`src/rtl/mha_pkg.sv`:
```
`timescale 1ns/1ps
`default_nettype none
// ============================================================================
// Module      : mha_pkg
// Description : Shared definitions for the attention score pipeline.
//               Holds the default element width and row length, plus the
//               one-hot state encodings used by score_max_sub.
// Ports       : none (package)
// Revision    : 1.0 - initial release
// ============================================================================
package mha_pkg;

  localparam int DEF_D_W = 16;   // default signed element width
  localparam int DEF_DIM = 16;   // default elements per score row

  // One-hot encodings: each state owns a single flop bit.
  typedef enum logic [3:0] {
    S_IDLE = 4'b0001,
    S_MAX  = 4'b0010,
    S_SUB  = 4'b0100,
    S_DONE = 4'b1000
  } state_t;

endpackage : mha_pkg
`default_nettype wire

```
`src/rtl/sat_sub.sv`:
```
`timescale 1ns/1ps
`default_nettype none
// ============================================================================
// Module      : sat_sub
// Description : Combinational signed subtract y = sat(a - b).
//               The difference is formed one bit wider than the operands and
//               then clamped into the D_W-bit signed range.
// Ports       : a [D_W] - minuend   (signed two's complement)
//               b [D_W] - subtrahend (signed two's complement)
//               y [D_W] - saturated difference
// Revision    : 1.0 - initial release
// ============================================================================
module sat_sub #(
  parameter int D_W = 16
) (
  input  logic [D_W-1:0] a,
  input  logic [D_W-1:0] b,
  output logic [D_W-1:0] y
);

  logic signed [D_W:0] w_diff;

  assign w_diff = $signed({a[D_W-1], a}) - $signed({b[D_W-1], b});

  // The top two bits disagree only when the result left the D_W-bit range.
  always_comb begin
    y = w_diff[D_W-1:0];
    if (w_diff[D_W] != w_diff[D_W-1]) begin
      y = w_diff[D_W] ? {1'b1, {(D_W-1){1'b0}}} : {1'b0, {(D_W-1){1'b1}}};
    end
  end

endmodule : sat_sub
`default_nettype wire

```
`src/rtl/score_max_sub.sv`:
```
`timescale 1ns/1ps
`default_nettype none
// ============================================================================
// Module      : score_max_sub
// Description : Subtracts the row maximum from every element of a score row
//               ahead of the softmax stage. A row is captured when I_START is
//               seen in IDLE, scanned for its maximum one element per cycle,
//               then rewritten one element per cycle as sat(row[i] - max).
//               O_VLD is a level that is held in DONE until I_START drops.
//               Optional build macro SCORE_SCALE_EN: elements are arithmetically
//               right-shifted by SHIFT at capture (1/sqrt(d) scaling).
// Ports       : I_CLK   - clock, rising edge
//               I_RST_N - asynchronous active-low reset
//               I_START - level request, held for the whole operation
//               I_DATA  - score row, element i at [D_W*i +: D_W]
//               O_VLD   - result valid level (feeds softmax I_START)
//               O_DATA  - row minus its maximum, same packing as I_DATA
// Revision    : 1.0 - initial release
// ============================================================================
module score_max_sub
  import mha_pkg::*;
#(
  parameter int D_W   = DEF_D_W,
  parameter int DIM   = DEF_DIM,
  parameter int SHIFT = 2
) (
  input  logic               I_CLK,
  input  logic               I_RST_N,
  input  logic               I_START,
  input  logic [D_W*DIM-1:0] I_DATA,
  output logic               O_VLD,
  output logic [D_W*DIM-1:0] O_DATA
);

  localparam int CW = $clog2(DIM);
  localparam logic [CW-1:0] C_LAST = CW'(DIM - 1);

  // With scaling disabled the capture shift collapses to zero.
`ifdef SCORE_SCALE_EN
  localparam int C_SHIFT = SHIFT;
`else
  localparam int C_SHIFT = 0 * SHIFT;
`endif

  state_t                    state;
  state_t                    state_nxt;
  logic [DIM-1:0][D_W-1:0]   r_row;
  logic [DIM-1:0][D_W-1:0]   r_out;
  logic [DIM-1:0][D_W-1:0]   w_cap;
  logic [D_W-1:0]            r_max;
  logic [CW-1:0]             r_cnt;
  logic                      r_vld;
  logic [D_W-1:0]            w_elem;
  logic [D_W-1:0]            w_sub;
  logic                      w_last;

  // Capture path: unpack the input row and apply the optional scaling.
  for (genvar i = 0; i < DIM; i++) begin : g_cap
    assign w_cap[i] = $signed(I_DATA[D_W*i +: D_W]) >>> C_SHIFT;
  end

  assign w_elem = r_row[r_cnt];
  assign w_last = (r_cnt == C_LAST);

  // Single subtractor shared by every SUB cycle through the element mux.
  sat_sub #(
    .D_W (D_W)
  ) u_sat_sub (
    .a (w_elem),
    .b (r_max),
    .y (w_sub)
  );

  // --------------------------------------------------------------------------
  // State register
  // --------------------------------------------------------------------------
  always_ff @(posedge I_CLK or negedge I_RST_N) begin
    if (!I_RST_N) begin
      state <= S_IDLE;
    end else begin
      state <= state_nxt;
    end
  end

  // --------------------------------------------------------------------------
  // Next-state logic; dropping I_START anywhere returns to IDLE.
  // --------------------------------------------------------------------------
  always_comb begin
    state_nxt = state;
    unique case (state)
      S_IDLE: if (I_START) state_nxt = S_MAX;
      S_MAX: begin
        if (!I_START)    state_nxt = S_IDLE;
        else if (w_last) state_nxt = S_SUB;
      end
      S_SUB: begin
        if (!I_START)    state_nxt = S_IDLE;
        else if (w_last) state_nxt = S_DONE;
      end
      S_DONE: if (!I_START) state_nxt = S_IDLE;
      default: state_nxt = S_IDLE;
    endcase
  end

  // --------------------------------------------------------------------------
  // Datapath registers
  // --------------------------------------------------------------------------
  always_ff @(posedge I_CLK or negedge I_RST_N) begin
    if (!I_RST_N) begin
      r_row <= '0;
      r_out <= '0;
      r_max <= '0;
      r_cnt <= '0;
      r_vld <= 1'b0;
    end else begin
      unique case (state)
        S_IDLE: begin
          if (I_START) begin
            r_row <= w_cap;
            r_out <= '0;
            r_max <= '0;
            r_cnt <= '0;
          end
        end
        S_MAX: begin
          if (!I_START) begin
            r_out <= '0;
            r_max <= '0;
            r_cnt <= '0;
            r_vld <= 1'b0;
          end else begin
            // Element 0 seeds the running max; later elements replace it
            // only when strictly greater, so ties keep the first one.
            if (r_cnt == '0 || $signed(w_elem) > $signed(r_max)) begin
              r_max <= w_elem;
            end
            r_cnt <= w_last ? '0 : r_cnt + CW'(1);
          end
        end
        S_SUB: begin
          if (!I_START) begin
            r_out <= '0;
            r_max <= '0;
            r_cnt <= '0;
            r_vld <= 1'b0;
          end else begin
            r_out[r_cnt] <= w_sub;
            if (w_last) begin
              r_cnt <= '0;
              r_vld <= 1'b1;
            end else begin
              r_cnt <= r_cnt + CW'(1);
            end
          end
        end
        S_DONE: begin
          // Result stays on O_DATA after the handshake completes.
          if (!I_START) r_vld <= 1'b0;
        end
        default: begin
          r_vld <= 1'b0;
        end
      endcase
    end
  end

  assign O_VLD  = r_vld;
  assign O_DATA = r_out;

endmodule : score_max_sub
`default_nettype wire

```
`config.mk`:
```
export PLATFORM = asap7
export DESIGN_NAME = score_max_sub
export DESIGN_NICKNAME = d
export VERILOG_FILES = /design/src/rtl/mha_pkg.sv /design/src/rtl/sat_sub.sv /design/src/rtl/score_max_sub.sv
export SDC_FILE = /design/constraint.sdc
export NUM_CORES = 1
export LEC_CHECK = 0
export BUFFER_PORTS_ARGS = -buffer_cell BUFx2_ASAP7_75t_R
export CAP_MARGIN = 40
export CORE_MARGIN = 1
export CORE_UTILIZATION = 57
export CORNER = BC
export CTS_CLUSTER_SIZE = 28
export DETAILED_ROUTE_END_ITERATION = 10
export PLACE_DENSITY = 0.82
export SETUP_SLACK_MARGIN = 15.0
export SYNTH_ARGS = -nofsm -noshare
export SYNTH_HDL_FRONTEND = slang
export SYNTH_SLANG_ARGS = --single-unit
export TNS_END_PERCENT = 1
```
`constraint.sdc`:
```
# times in ps, capacitances in fF
create_clock -name I_CLK -period 730 [get_ports I_CLK]
set_clock_uncertainty 10 [all_clocks]
set_input_delay 36.5 -clock I_CLK [delete_from_list [all_inputs] [get_ports I_CLK]]
set_output_delay 36.5 -clock I_CLK [all_outputs]
set_load 1 [all_outputs]
```
### Word-level counts from Yosys, hierarchy flattened

Index checks and enable logic that the tools add are counted.

* bitwise logic cells: 1
* reductions and logical operators: 13
* multiplexer cells: 31
* add/sub/neg operators: 2
* equal/unequal tests: 14
* $lt $le $gt $ge: 3

Operators by type and width (number)
* $mux W256: 3
* $pmux W256 S3: 1
* $bwmux W256: 1
* $mux W16: 8
* $bmux W16 S4: 1
* $demux W16 S4: 1
* $pmux W16 S3: 1
* $mux W4: 9
* $sub A16 B16 Y17: 1
* $gt A16 B16 Y1: 1
* $pmux W4 S4: 1
* $ne A2 B2 Y1 const B: 5
* $ne A3 B3 Y1 const B: 3
* $eq A4 B4 Y1 const B: 2
* $pmux W4 S2: 1
* $reduce_and A4 Y1: 2
* $reduce_and A3 Y1: 2
* $lt A4 B5 Y1 const B: 1
* $add A4 B1 Y4 const B: 1
* $eq A4 B1 Y1 const B: 1
* $eq A4 B2 Y1 const B: 1
* $eq A4 B3 Y1 const B: 1
* $ge A4 B1 Y1 const B: 1
* $logic_not A4 Y1: 1
* 10 further kinds: 14

* register bits: 537
* bits of input ports: 259
* output and inout port bits: 257

### Depth between registers and ports, before layout

Gate-level depths: netlist of the first run.

* depth in word-level cells: 8
* mapped depth: 27
* depth with buffers taken out: 19

### Cells and area by module

From an unflattened synthesis of the first run, not the netlist that was laid out.

* cell total of the unflattened synthesis: 2675
* area, all modules: 398.121 µm²

By module, submodules not included
* score_max_sub: area each 382.944 µm², seq. area each 203.566 µm², instances 1, cells an instance 2540
* sat_sub: area each 15.178 µm², seq. area each 0.000 µm², instances 1, cells an instance 135

### Worst setup path after synthesis of the first run

No wires, ideal clock.

* kind: flip-flop to flip-flop
* start point: reg r_cnt[0]
* end point: reg r_out, in the netlist O_DATA[126]
* slack: 131.7 ps
* cell stages (with the launch flop): 26
* data arrival time: 572.6 ps
* required time: 704.3 ps
* period minus slack after synthesis: 598.3 ps
* path buffers: 6
* path through: DFFASRHQNx1 -> INVx2 -> BUFx3 -> BUFx2 -> OA211x2 -> AO21x1 -> OA21x2 -> AO21x1 -> BUFx3 -> OA211x2 -> OA211x2 -> OAI21x1 -> AOI221x1 -> OR3x1 -> MAJx2 -> MAJx2 -> FAx1 -> OR2x2 -> BUFx6f -> INVx1 -> NOR2x1 -> AO21x1 -> OR3x1 -> BUFx3 -> BUFx3 -> OAI22x1

* longest elaborated chain between the ends: 8

RTL lines
* start, declared: line score_max_sub.sv:51 `logic [CW-1:0] r_cnt;`
* start signal, assigned: line score_max_sub.sv:137 `r_cnt <= w_last ? '0 : r_cnt + CW'(1);`
* start signal, assigned: line score_max_sub.sv:152 `r_cnt <= r_cnt + CW'(1);`
* $bmux W16 S4: line score_max_sub.sv:62 `assign w_elem = r_row[r_cnt];`
* $mux W16 (implied by the code): line score_max_sub.sv:62
* $sub A16 B16 Y17: line sat_sub.sv:23 `assign w_diff = $signed({a[D_W-1], a}) - $signed({b[D_W-1], b});`
* $mux W16 or $ne A1 B1 Y1 (tied branches): line sat_sub.sv:29, sat_sub.sv:28
* $mux W16: line sat_sub.sv:28 `if (w_diff[D_W] != w_diff[D_W-1]) begin`
* $bwmux W256 (*): line score_max_sub.sv:147 `r_out[r_cnt] <= w_sub;`
* $mux W256 (*): line score_max_sub.sv:141 `if (!I_START) begin`
* $pmux W256 S3 (*): line score_max_sub.sv:116 `unique case (state)`
* end signal, assigned by index: line score_max_sub.sv:147
* end, declared: line score_max_sub.sv:48 `logic [DIM-1:0][D_W-1:0] r_out;`

Mark *: on every way between the ends. The rest lies on a longest branch, timed or not. The select of a mux whose other input is x is not followed.
A chain may end at the register's enable or synchronous reset.

### Worst setup path after layout of the first run

* start point: reg r_cnt[0]
* end point: reg r_out, in the netlist O_DATA[78]

The elaborated chain is that of the path after synthesis.

==> metrics.txt, run 1 <==
Die Wd 28.20 um; largest net degree at the start of global routing 153; routed length on M2 around 3400 um; post-synthesis cell count ~2,600; nets ~4,700; FILL cells 2,571; Highest Signal Layer M7; DRT Pass-1 Iters 5; Core Rows 96; Max Root-Sink Buffers 3; unrepaired setup endpoints after global routing false; GRT Util Overall 17.50%; Sw Share between 40% and 50%; share of cells above drive strength 1 41.48%; post-layout util 78.30%; Final Hold Fails 0; total core area 677.4 um2; DP HPWL 7609 um; vias in the first global route 30,020; Seq pwr share 26.6%; IO buf count 515; post-CTS setup buffer count 0; H-Tree Depth 1; Setup crit start kind flop; Chip Height between 20 and 30 um; clock root buffer BUFx8; Iter 0 DRT Violations roughly 1,400; Initial Util 57.76%; clock period minus worst slack 726.6 ps; Post-Synthesis Cell Area 391.3 um2; P_int 2.882 mW; WL M4 2239 um; drt drc 0; reg2reg start r_cnt[0]; worst hold margin 0.1403 ps; Seq/Total Area, Yosys 52.02%; M3 WL 6916 um; Post-CTS Hold Buffers ~750; Final Setup Violations 0; reg-to-reg endpoint O_DATA[78]; Worst EP required 774 ps; antenna fix cells 0; total chip power 5.696 mW; area delta synth->final 35.56%; Clock power frac 14.0%; Slew headroom -8.733%; Peak VDD IR 12.68 mV; Pwr Density about 11,000 nW/um2; Routed Antenna Nets 0; Syn Area/Cell around 0.15 um2; hold depth 5; status finished with violations; P_sw 2.814 mW; DIE AREA 795.3 um2; clk sinks 537; crit path DAT 771 ps; total number of vias 35,920; combinational group share of total power 59.5%; failing checks slew limit; num ports 516; Pins Over Slew Limit 44; vias per cell around 7.6; CP Class flop to flop; Crit Path Max Fanout 60; Tcrit/Tclk final approximately 100%; clk slew on worst S/H paths 16 ps; Reg2Reg Depth 20; CTS buffer count 26; actual slew at the worst max-slew pin around 350 ps; clock latency on the worst-skew pair about 80 ps; RD Place Congestion just over 0.6; TNS Setup 0 ps; Max-cap violations 0; Ys Warns 1; drt total wl 13,310 um; Hold Path Sink r_row[173]; WL/cell 2.809 um; Leak Pwr 247.0 nW; CTS tree done; first-pass GRT wire length 17,670 um; flop-to-flop setup slack approximately 3.4 ps; Yosys reg bits approximately 540; Cell variety after synth 41; Max Freq 1376 MHz; worst hold path type input port to flop; Post-CTS Resized 0; grt total ovfl 0; Setup crit end kind flop; hold wc startpoint I_DATA[173]
power groups by stage:
stage / Sequential [mW] / Clock (mW) / Combinational [mW]
detailed placement: 1.50 / 0 / 2.84
CTS: 1.48 / 0.783 / 3.20
global route: 1.52 / 0.818 / 3.45
finish: 1.51 / 0.796 / 3.39
floorplan: 1.45 / 0 / 2.71
global placement: 1.50 / 0 / 2.81
registers in the layout, summed over array words and instances, names as in the netlist:
register,flops
state,4
r_row,256
r_max,16
O_DATA,256
r_cnt,4
O_VLD,1
Yosys cell counts (all sizes together):
| master | instances | area (um2) |
|---|---|---|
| AND2 | 46 | 4.024 |
| AND3 | 43 | 3.762 |
| AND4 | 14 | 1.429 |
| AND5 | 1 | 0.1166 |
| AO21 | 311 | 27.21 |
| AO211 | 4 | 0.9331 |
| AO22 | 3 | 0.3937 |
| AO221 | 2 | 0.2916 |
| AO31 | 18 | 4.199 |
| AO32 | 1 | 0.1166 |
| AO33 | 10 | 1.458 |
| AOI21 | 4 | 0.4666 |
| AOI211 | 3 | 0.5249 |
| AOI22 | 1 | 0.1458 |
| AOI221 | 1 | 0.2041 |
| BUF | 223 | 18.40 |
| DFFASRHQN | 537 | 203.6 |
| FA | 2 | 0.4082 |
| INV | 391 | 17.19 |
| MAJ | 18 | 2.362 |
| NAND2 | 154 | 13.47 |
| NAND3 | 2 | 0.3208 |
| NOR2 | 266 | 23.27 |
| OA21 | 18 | 1.837 |
| OA211 | 103 | 12.01 |
| OA22 | 1 | 0.1458 |
| OA221 | 1 | 0.2333 |
| OAI21 | 15 | 1.750 |
| OAI22 | 264 | 38.49 |
| OR2 | 18 | 1.575 |
| OR3 | 78 | 6.823 |
| OR4 | 6 | 0.6124 |
| TIEHI | 1 | 0.04374 |
| XNOR2 | 18 | 2.887 |
| XOR2 | 4 | 0.6415 |
critical path, stage by stage (launching register included):
cell         delay, ps
DFFASRHQNx1         46
BUFx3               44
NOR2x1              45
OA211x2             41
OR4x1               36
OA211x2             29
AND4x1              18
OA211x2             31
OAI21x1             15
AOI221x1            15
OR3x1               27
MAJx2               24
MAJx2               21
FAx1                31
BUFx3               27
OR2x2               48
INVx1               19
NOR2x1              14
AO21x1              16
OR3x1               74
OAI22x1             29
metrics by stage:
stage	instances	instance area (um2)	setup slack, ps
final	4737	530.5	3.416
after global routing	4737	530.5	5.438
after CTS	4471	510.8	39.10
after detailed placement	3677	444.8	47.22
after global placement	3673	443.6	56.09
after floorplan	3118	414.8	131.7
final cells by class:
cell class	count	area, um2	area share, %
Sequential cell	537	203.6	38.38
Tie cell	537	23.49	4.428
Inverter	391	17.19	3.241
Clock buffer	36	9.871	1.861
Tap cell	241	7.028	1.325
Multi-Input combinational cell	1430	152.2	28.70
Timing Repair Buffer	1554	115.4	21.76
Clock inverter	11	1.662	0.3133
worst max-delay path by stage:
stage / start / end / slack [ps] / cells after the start
6_report: r_cnt[0] / O_DATA[78] / 3 / 20
5_1_grt: r_cnt[0] / O_DATA[142] / 5 / 20
3_3_place_gp: r_cnt[1] / O_DATA[30] / 56 / 20
2_1_floorplan: r_cnt[0] / O_DATA[126] / 132 / 25
4_1_cts: r_cnt[1] / O_DATA[142] / 39 / 21
3_5_place_dp: r_cnt[1] / O_DATA[46] / 47 / 20
cells in the final DEF (no fill, tap or decap), drive strengths merged, types with 3 or more instances in the layout:
master | netlist | routed
BUF | 223 | 1590
DFFASRHQN | 537 | 537
TIEHI | 1 | 537
INV | 391 | 399
AO21 | 311 | 311
NOR2 | 266 | 266
OAI22 | 264 | 264
NAND2 | 154 | 154
OA211 | 103 | 103
OR3 | 78 | 78
AND2 | 46 | 46
AND3 | 43 | 43
OR2 | 18 | 18
OA21 | 18 | 18
MAJ | 18 | 18
XNOR2 | 18 | 18
AO31 | 18 | 18
OAI21 | 15 | 15
AND4 | 14 | 14
AO33 | 10 | 10
OR4 | 6 | 6
AOI21 | 4 | 4
AO211 | 4 | 4
XOR2 | 4 | 4
AO22 | 3 | 3
AOI211 | 3 | 3
CKINVDC | 0 | 3
logic make-up after synthesis:
kind of cell	after synthesis	share of synthesized area, %
AO/OA/AOI/OAI	760	23.10
AND/OR/NAND/NOR	628	14.16
other	1	0.01118
buffers and inverters	614	9.095
adder cells (fa/ha/maj)	20	0.7079
flip-flops	537	52.02
XOR/XNOR	22	0.9017
metal layers:
metal  GRT usage (%)  vias to the layer above
M6           0.01553                        8
M2             38.52                    18698
M4             4.226                      679
M1                 -                    11778
M7           0.04910                        -
M3             39.01                     4731
M5             3.672                       26
No activity file was read; power rests on OpenSTA's default activity.
==> run 2: changes to the inputs <==
- CORE_UTILIZATION: 57 -> 58
- PLACE_DENSITY: 0.82 -> 0.83
- SYNTH_HIERARCHICAL: unset -> 1
- SYNTH_MINIMUM_KEEP_SIZE: unset -> 0
==> run 2 against run 1 <==
The run ends with hold timing, slew limit unresolved. Wire length rose by 8.0%. Register-to-register slack better by 13 ps. Cell area increased by 2.0%. Die area about the same. Final cell count grew 2.3%. First-iteration DRC count is 2.1% higher. Sequential share of layout area is 0.76 points lower. Sequential power up 3%. Via count is 6.3% higher. Worst hold slack worse by 36 ps.
==> metrics.txt, run 2 <==
antenna fix cells 0; dominant cell type by area after synthesis DFFASRHQNx1; WL/cell 2.966 um; total chip power 5.373 mW; IO buf count just over 500; crit path DAT around 770 ps; post-route insts no fill 4,846; largest net degree at the start of global routing 152; GRT Util Overall 18.38%; Setup crit end kind flop; clock latency on the worst-skew pair between 80 and 90 ps; synth top area cells DFFASRHQNx1 51%, OAI22x1 9.6%, AO21x1 6.5%, NOR2x1 5.8%, INVx1 4.8%; status finished with violations; Final Setup Violations 0; post-synthesis cell count 2,675; worst-path cell chain BUFx6f > NAND2x1 > OA211x2 > OR3x1 > AND4x1 > XNOR2x1 > AND2x2 > OA211x2 > OR3x1 > AOI221x1 > MAJx2 > MAJx2 > FAx1 > OR2x2 > AO21x1 > NAND2x1 > BUFx3 > OAI22x1; clk slew on worst S/H paths 18 ps; Peak VDD IR 4.585 mV; most frequent cell after synthesis DFFASRHQNx1; CP startpoint r_cnt[1]; commonest non-fill, non-tap cells in the layout 1,521 x BUFx2, 537 x DFFASRHQNx1, 537 x TIEHIx1; Routed Antenna Nets 0; critical path's largest stage delay 83 ps; CP Class flop to flop; Leak Pwr 252.5 nW; Worst Setup Slack post-DPL about 63 ps; total core area between 600 and 700 um2; Final WS setup about 16 ps; H-Tree Depth 1; Pwr Density around 9900 nW/um2; Die Wd between 20 and 30 um; drt total wl 14,370 um; DP HPWL roughly 7700 um; Max Freq 1401 MHz; num ports 516; reg2reg start r_cnt[1]; number of placed cells counting well taps 3,788; CP max stage cell FAx1; DIE AREA 795.2 um2; FILL cells 2,454; Chip Height 28.20 um; clock root buffer BUFx8; Slew headroom -16.19%; TNS Setup 0 ps; vias in the first global route 31,309; Final Hold Fails 6; clock period minus worst slack around 710 ps; Setup crit start kind flop; nets just under 5,000; most instantiated cells after synthesis 537 x DFFASRHQNx1, 441 x INVx1, 298 x AO21x1; total number of vias 38,174; Max-cap violations 0; first-pass GRT wire length ~18,000 um; CTS buffer count 28; Initial Util just under 60%; RD Place Congestion just over 0.6; failing checks hold timing, slew limit; clk sinks 537; Iter 0 DRT Violations 1,433; Seq/Total Area, Yosys 51.13%; worst hold margin -35.56 ps; Cell variety after synth 43; area fraction of the dominant cell type after synthesis about half; grt total ovfl 0; drt drc 0; Pins Over Slew Limit 42; worst hold path type input port to asynchronous set/reset pin; area delta synth->final 35.92%; Ys Warns 33; vias per cell 7.877; Max Root-Sink Buffers 3; CTS tree done; Most used DFF post-synth DFFASRHQNx1; asr flop ratio synth 100.0%; share of cells above drive strength 1 42.00%; Post-Synthesis Cell Area 398.1 um2; Syn Area/Cell 0.1488 um2; Crit Path Max Fanout 80; Tcrit/Tclk final 97.81%; unrepaired setup endpoints after global routing false; Yosys reg bits between 500 and 600; Core Rows between 90 and 100; Worst EP required around 780 ps; DRT Pass-1 Iters 5; commonest non-fill, non-tap cell in the layout BUFx2; actual slew at the worst max-slew pin between 300 and 400 ps
[run 2: stage by stage]
step           instance area [um2]  hold WS, ps  util (%)
3_5_place_dp                 455.2        28.40     67.19
6_report                     541.1       -35.56     79.87
3_3_place_gp                 452.8        28.57     66.84
4_1_cts                      523.6       -30.97     77.28
5_1_grt                      541.1       -26.23     79.87
2_1_floorplan                421.6       0.7083         -
[run 2: cell type report]
type	instances	area [um2]	area share (%)
clock inverters	13	1.648	0.3045
tie cells	537	23.49	4.341
clock buffers	38	10.53	1.945
flip-flops and latches	537	203.6	37.62
well taps	241	7.028	1.299
repair buffers	1558	116.9	21.60
multi-input cells	1481	158.7	29.32
inverters	441	19.30	3.567
[run 2: worst paths after layout]
kind / slack, ps / to / depth (start not counted)
setup / recovery: 16 / O_DATA[37] / 18
hold / removal: -36 / r_row[187] / 3
setup reg to reg: 16 / O_DATA[37] / 18
hold reg to reg: 29 / O_DATA[36] / 1
max in group asynchronous: 514 / r_row[148] / 4
min in group I_CLK: -3 / r_row[7] / 5
[run 2: repair_timing]
action / CTS / global route
hold buffers: 771 / 234
endpoints found under the hold margin: 409 / 283
setup buffers: 0 / 0
resized for setup: 0 / 0
[run 2: cells by family (layout without fill, tap and decap cells)]
logic type | after synthesis | count (layout) | share of synthesized area, %
buffers and inverters | 656 | 2050 | 9.035
other | 1 | 537 | 0.01099
adder cells (fa/ha/maj) | 15 | 15 | 0.5310
flip-flops | 537 | 537 | 51.13
AND/OR/NAND/NOR | 606 | 606 | 13.40
AO/OA/AOI/OAI | 830 | 830 | 24.66
XOR/XNOR | 30 | 30 | 1.230
[run 2: where the power goes]
part           internal, mW  total [mW]  switching, mW  leakage [nW]
combinational          1.50        2.98           1.48           183
sequential             1.26        1.55          0.287          57.5
clock                 0.423       0.848          0.424          11.5
total                  3.18        5.37           2.19           252
[run 2: worst max-delay path: cells and delay by family (launching register included)]
kind	cells	cell delay, ps
buffers and inverters	2	64
adders and majority gates	3	123
AOI/OAI and AO/OA	5	104
xor gates and xnor gates	1	20
DFF	1	55
and+or+nand+nor	7	246
[run 2: per-layer routing]
metal | part of all wire [%] | wire (um) | up-vias | GRT usage [%]
M4 | 18 | 2569 | 875 | 5.925
M1 | - | - | 12130 | -
M3 | 50 | 7248 | 5532 | 39.30
M7 | 0.35 | 50 | - | 0.04910
M6 | 0.23 | 33 | 16 | 0.01553
M5 | 7.5 | 1078 | 44 | 5.840
M2 | 24 | 3393 | 19577 | 39.18
==> run 3: changes to the inputs <==
- ABC_AREA: unset -> 1
- clock period: 730 -> 770 ps (I/O delays scaled with it)
==> run 3 against run 2 <==
Critical path depth is 2 higher. Combinational power up 7.4%. Area after synthesis is 3.7% higher. Final cell count up 4.0%. Sequential share of layout area shrank 0.82 points. The flow finishes with violations (hold timing). Non-clock buffer count fell by 31. Clock power decreased by 12%. Worst setup slack improved by 21 ps. Synthesized cell count increased by 7.3%. Worst hold slack gained 33 ps. Register-to-register slack gained 21 ps. Utilization fell by 1.3 points. Largest power group unchanged.
==> metrics.txt, run 3 <==
status finished with violations; failing checks hold timing; Setup crit end kind flop; grt total ovfl 0; post-synthesis cell count 2,870; Final Hold Fails 4; IO buf count 515; Final Setup Violations 0; CP Class flop to flop; vias in the first global route 32,396; Iter 0 DRT Violations around 1,200; worst hold path type input port to flop; antenna fix cells 0; Max-cap violations 0; WL/cell between 2 and 3 um; clock root buffer BUFx8; post-CTS setup buffer count 0; clk slew on worst S/H paths a little under 30 ps; clock latency on the worst-skew pair 83 ps; RD Place Congestion between 0.6 and 0.7; dominant cell type by area after synthesis DFFASRHQNx1; worst hold margin -2.770 ps; drt drc 0; total core area 704.4 um2; flop-to-flop setup slack 37 ps; Seq/Total Area, Yosys 49.30%; most instantiated cells after synthesis 537 x DFFASRHQNx1, 483 x NOR2x1, 476 x INVx1; Syn Area/Cell 0.1439 um2; final instance area 553.2 um2; worst-path cell chain BUFx6f > NAND2x2 > NOR2x1 > NOR2x1 > NAND3x1 > NAND2x1 > NOR2x1 > XOR2x2 > NOR2x2 > NAND2x1 > NOR2x1 > OA21x2 > OAI21x1 > AOI21x1 > OAI21x1 > FAx1 > NOR2x1 > INVx1 > AO21x1 > AO32x1; first-pass GRT wire length 18,860 um; Chip Height between 20 and 30 um; Die Wd 28.68 um; CTS tree done; routed length on M2 3412 um; H-Tree Depth 1; area fraction of the dominant cell type after synthesis about half; nets 5,034; largest net degree at the start of global routing 119; Slew headroom roughly 15%; M3 WL 7077 um; Initial Util 58.61%; Pwr Density roughly 9700 nW/um2; vias per cell 7.435; Worst Setup Slack post-DPL 119.1 ps; most used cell, CP NOR2x1; DRT Pass-1 Iters 5; unrepaired setup endpoints after global routing false; Setup crit start kind flop; Post-Synthesis Cell Area 412.9 um2; Pins Over Slew Limit 0; Max Freq 1365 MHz; FILL cells 2,858; Peak VDD IR 12.78 mV; Core Rows 98; commonest non-fill, non-tap cells in the layout 1,491 x BUFx2, 537 x DFFASRHQNx1, 537 x TIEHIx1; most frequent cell after synthesis DFFASRHQNx1; DIE AREA 822.5 um2; WL M4 around 2300 um; actual slew at the worst max-slew pin 271.9 ps; Buf/Inv on CP 2; Tcrit/Tclk final 95.16%; Worst EP required 819 ps; drt total wl 13,550 um; GRT Util Overall a little under a fifth; Post-CTS Hold Buffers about 810; total chip power about 5.4 mW; area delta synth->final 33.99%; num ports roughly 520; placed standard-cell area 470.4 um2; Max Root-Sink Buffers 3; synth top area cells DFFASRHQNx1 49%, NOR2x1 10%, AO32x1 7.3%, AO21x1 6.1%, INVx1 5.0%; number of placed cells counting well taps roughly 4,000; Crit Path Max Fanout 57; commonest non-fill, non-tap cell in the layout BUFx2; total number of vias 37,465; Final WS setup 37.31 ps; Leak Pwr 266.8 nW; post-route insts no fill 5,039; Routed Antenna Nets 0; clk sinks ~540; asr flop ratio synth 100.0%; Ys Warns 33; Cell variety after synth 45; CTS buffer count 27; Yosys reg bits about 540; Highest Signal Layer M7; share of cells above drive strength 1 36.01%; clock period minus worst slack 732.7 ps; TNS Setup 0 ps; CP max stage cell NAND2x2; Top Family by Delay on Critical Path simple AND/OR/NAND/NOR gates; Most used DFF post-synth DFFASRHQNx1; critical path's largest stage delay 112 ps; post-layout util 78.53%; DP HPWL 8048 um; crit path DAT 781 ps
==> run 3: final timing paths <==
kind / from / endpoint / cells after the start
setup / recovery: r_cnt[0] / O_DATA[216] / 20
hold / removal: I_DATA[220] / r_row[220] / 5
setup reg to reg: r_cnt[0] / O_DATA[216] / 20
hold reg to reg: O_DATA[115] / O_DATA[115] / 2
max in group asynchronous: I_RST_N / state[0] / 5
min in group asynchronous: I_RST_N / r_row[229] / 5
==> run 3: layer usage <==
layer	GRT usage (%)	vias to the layer above
M1	-	12680
M7	0.06082	-
M3	40.16	4612
M6	0	2
M5	5.291	11
M4	4.524	599
M2	38.65	19561
==> run 3: final cells by class <==
type,count,area (um2),area share [%]
Sequential cell,537,203.6,36.80
Multi-Input combinational cell,1653,171.6,31.01
Timing Repair Buffer,1527,114.7,20.73
Tie cell,537,23.49,4.246
Inverter,490,21.70,3.922
Clock buffer,33,9.185,1.660
Tap cell,246,7.173,1.297
Clock inverter,16,1.852,0.3347
==> run 3: power breakdown <==
part	internal [mW]	leakage [nW]	total, mW	switching [mW]
Sequential	1.18	57.3	1.45	0.270
Clock	0.352	10.2	0.744	0.391
Combinational	1.21	199	3.20	1.99
Total	2.74	267	5.39	2.65
==> run 3: worst reg2reg max path, stage delays in order (launching register included) <==
cell and delay, ps:
DFFASRHQNx1 52, BUFx6f 26, NAND2x2 172, NOR2x1 45, NOR2x1 16, NAND3x1 11, NAND2x1 20, NOR2x1 20
XOR2x2 38, NOR2x2 13, NAND2x1 15, NOR2x1 12, OA21x2 18, OAI21x1 9, AOI21x1 12, OAI21x1 13
FAx1 44, NOR2x1 22, INVx1 39, AO21x1 67, AO32x1 40
==> run 3: cells by family (layout without fill, tap and decap cells) <==
logic type,count (synthesis),count (layout),synth area share (%)
DFF,537,537,49.30
adders and majority gates,5,5,0.1942
other,1,537,0.01059
and+or+nand+nor,829,829,19.73
AOI/OAI and AO/OA,789,789,20.42
xor gates and xnor gates,30,30,1.172
buffers and inverters,679,2066,9.171
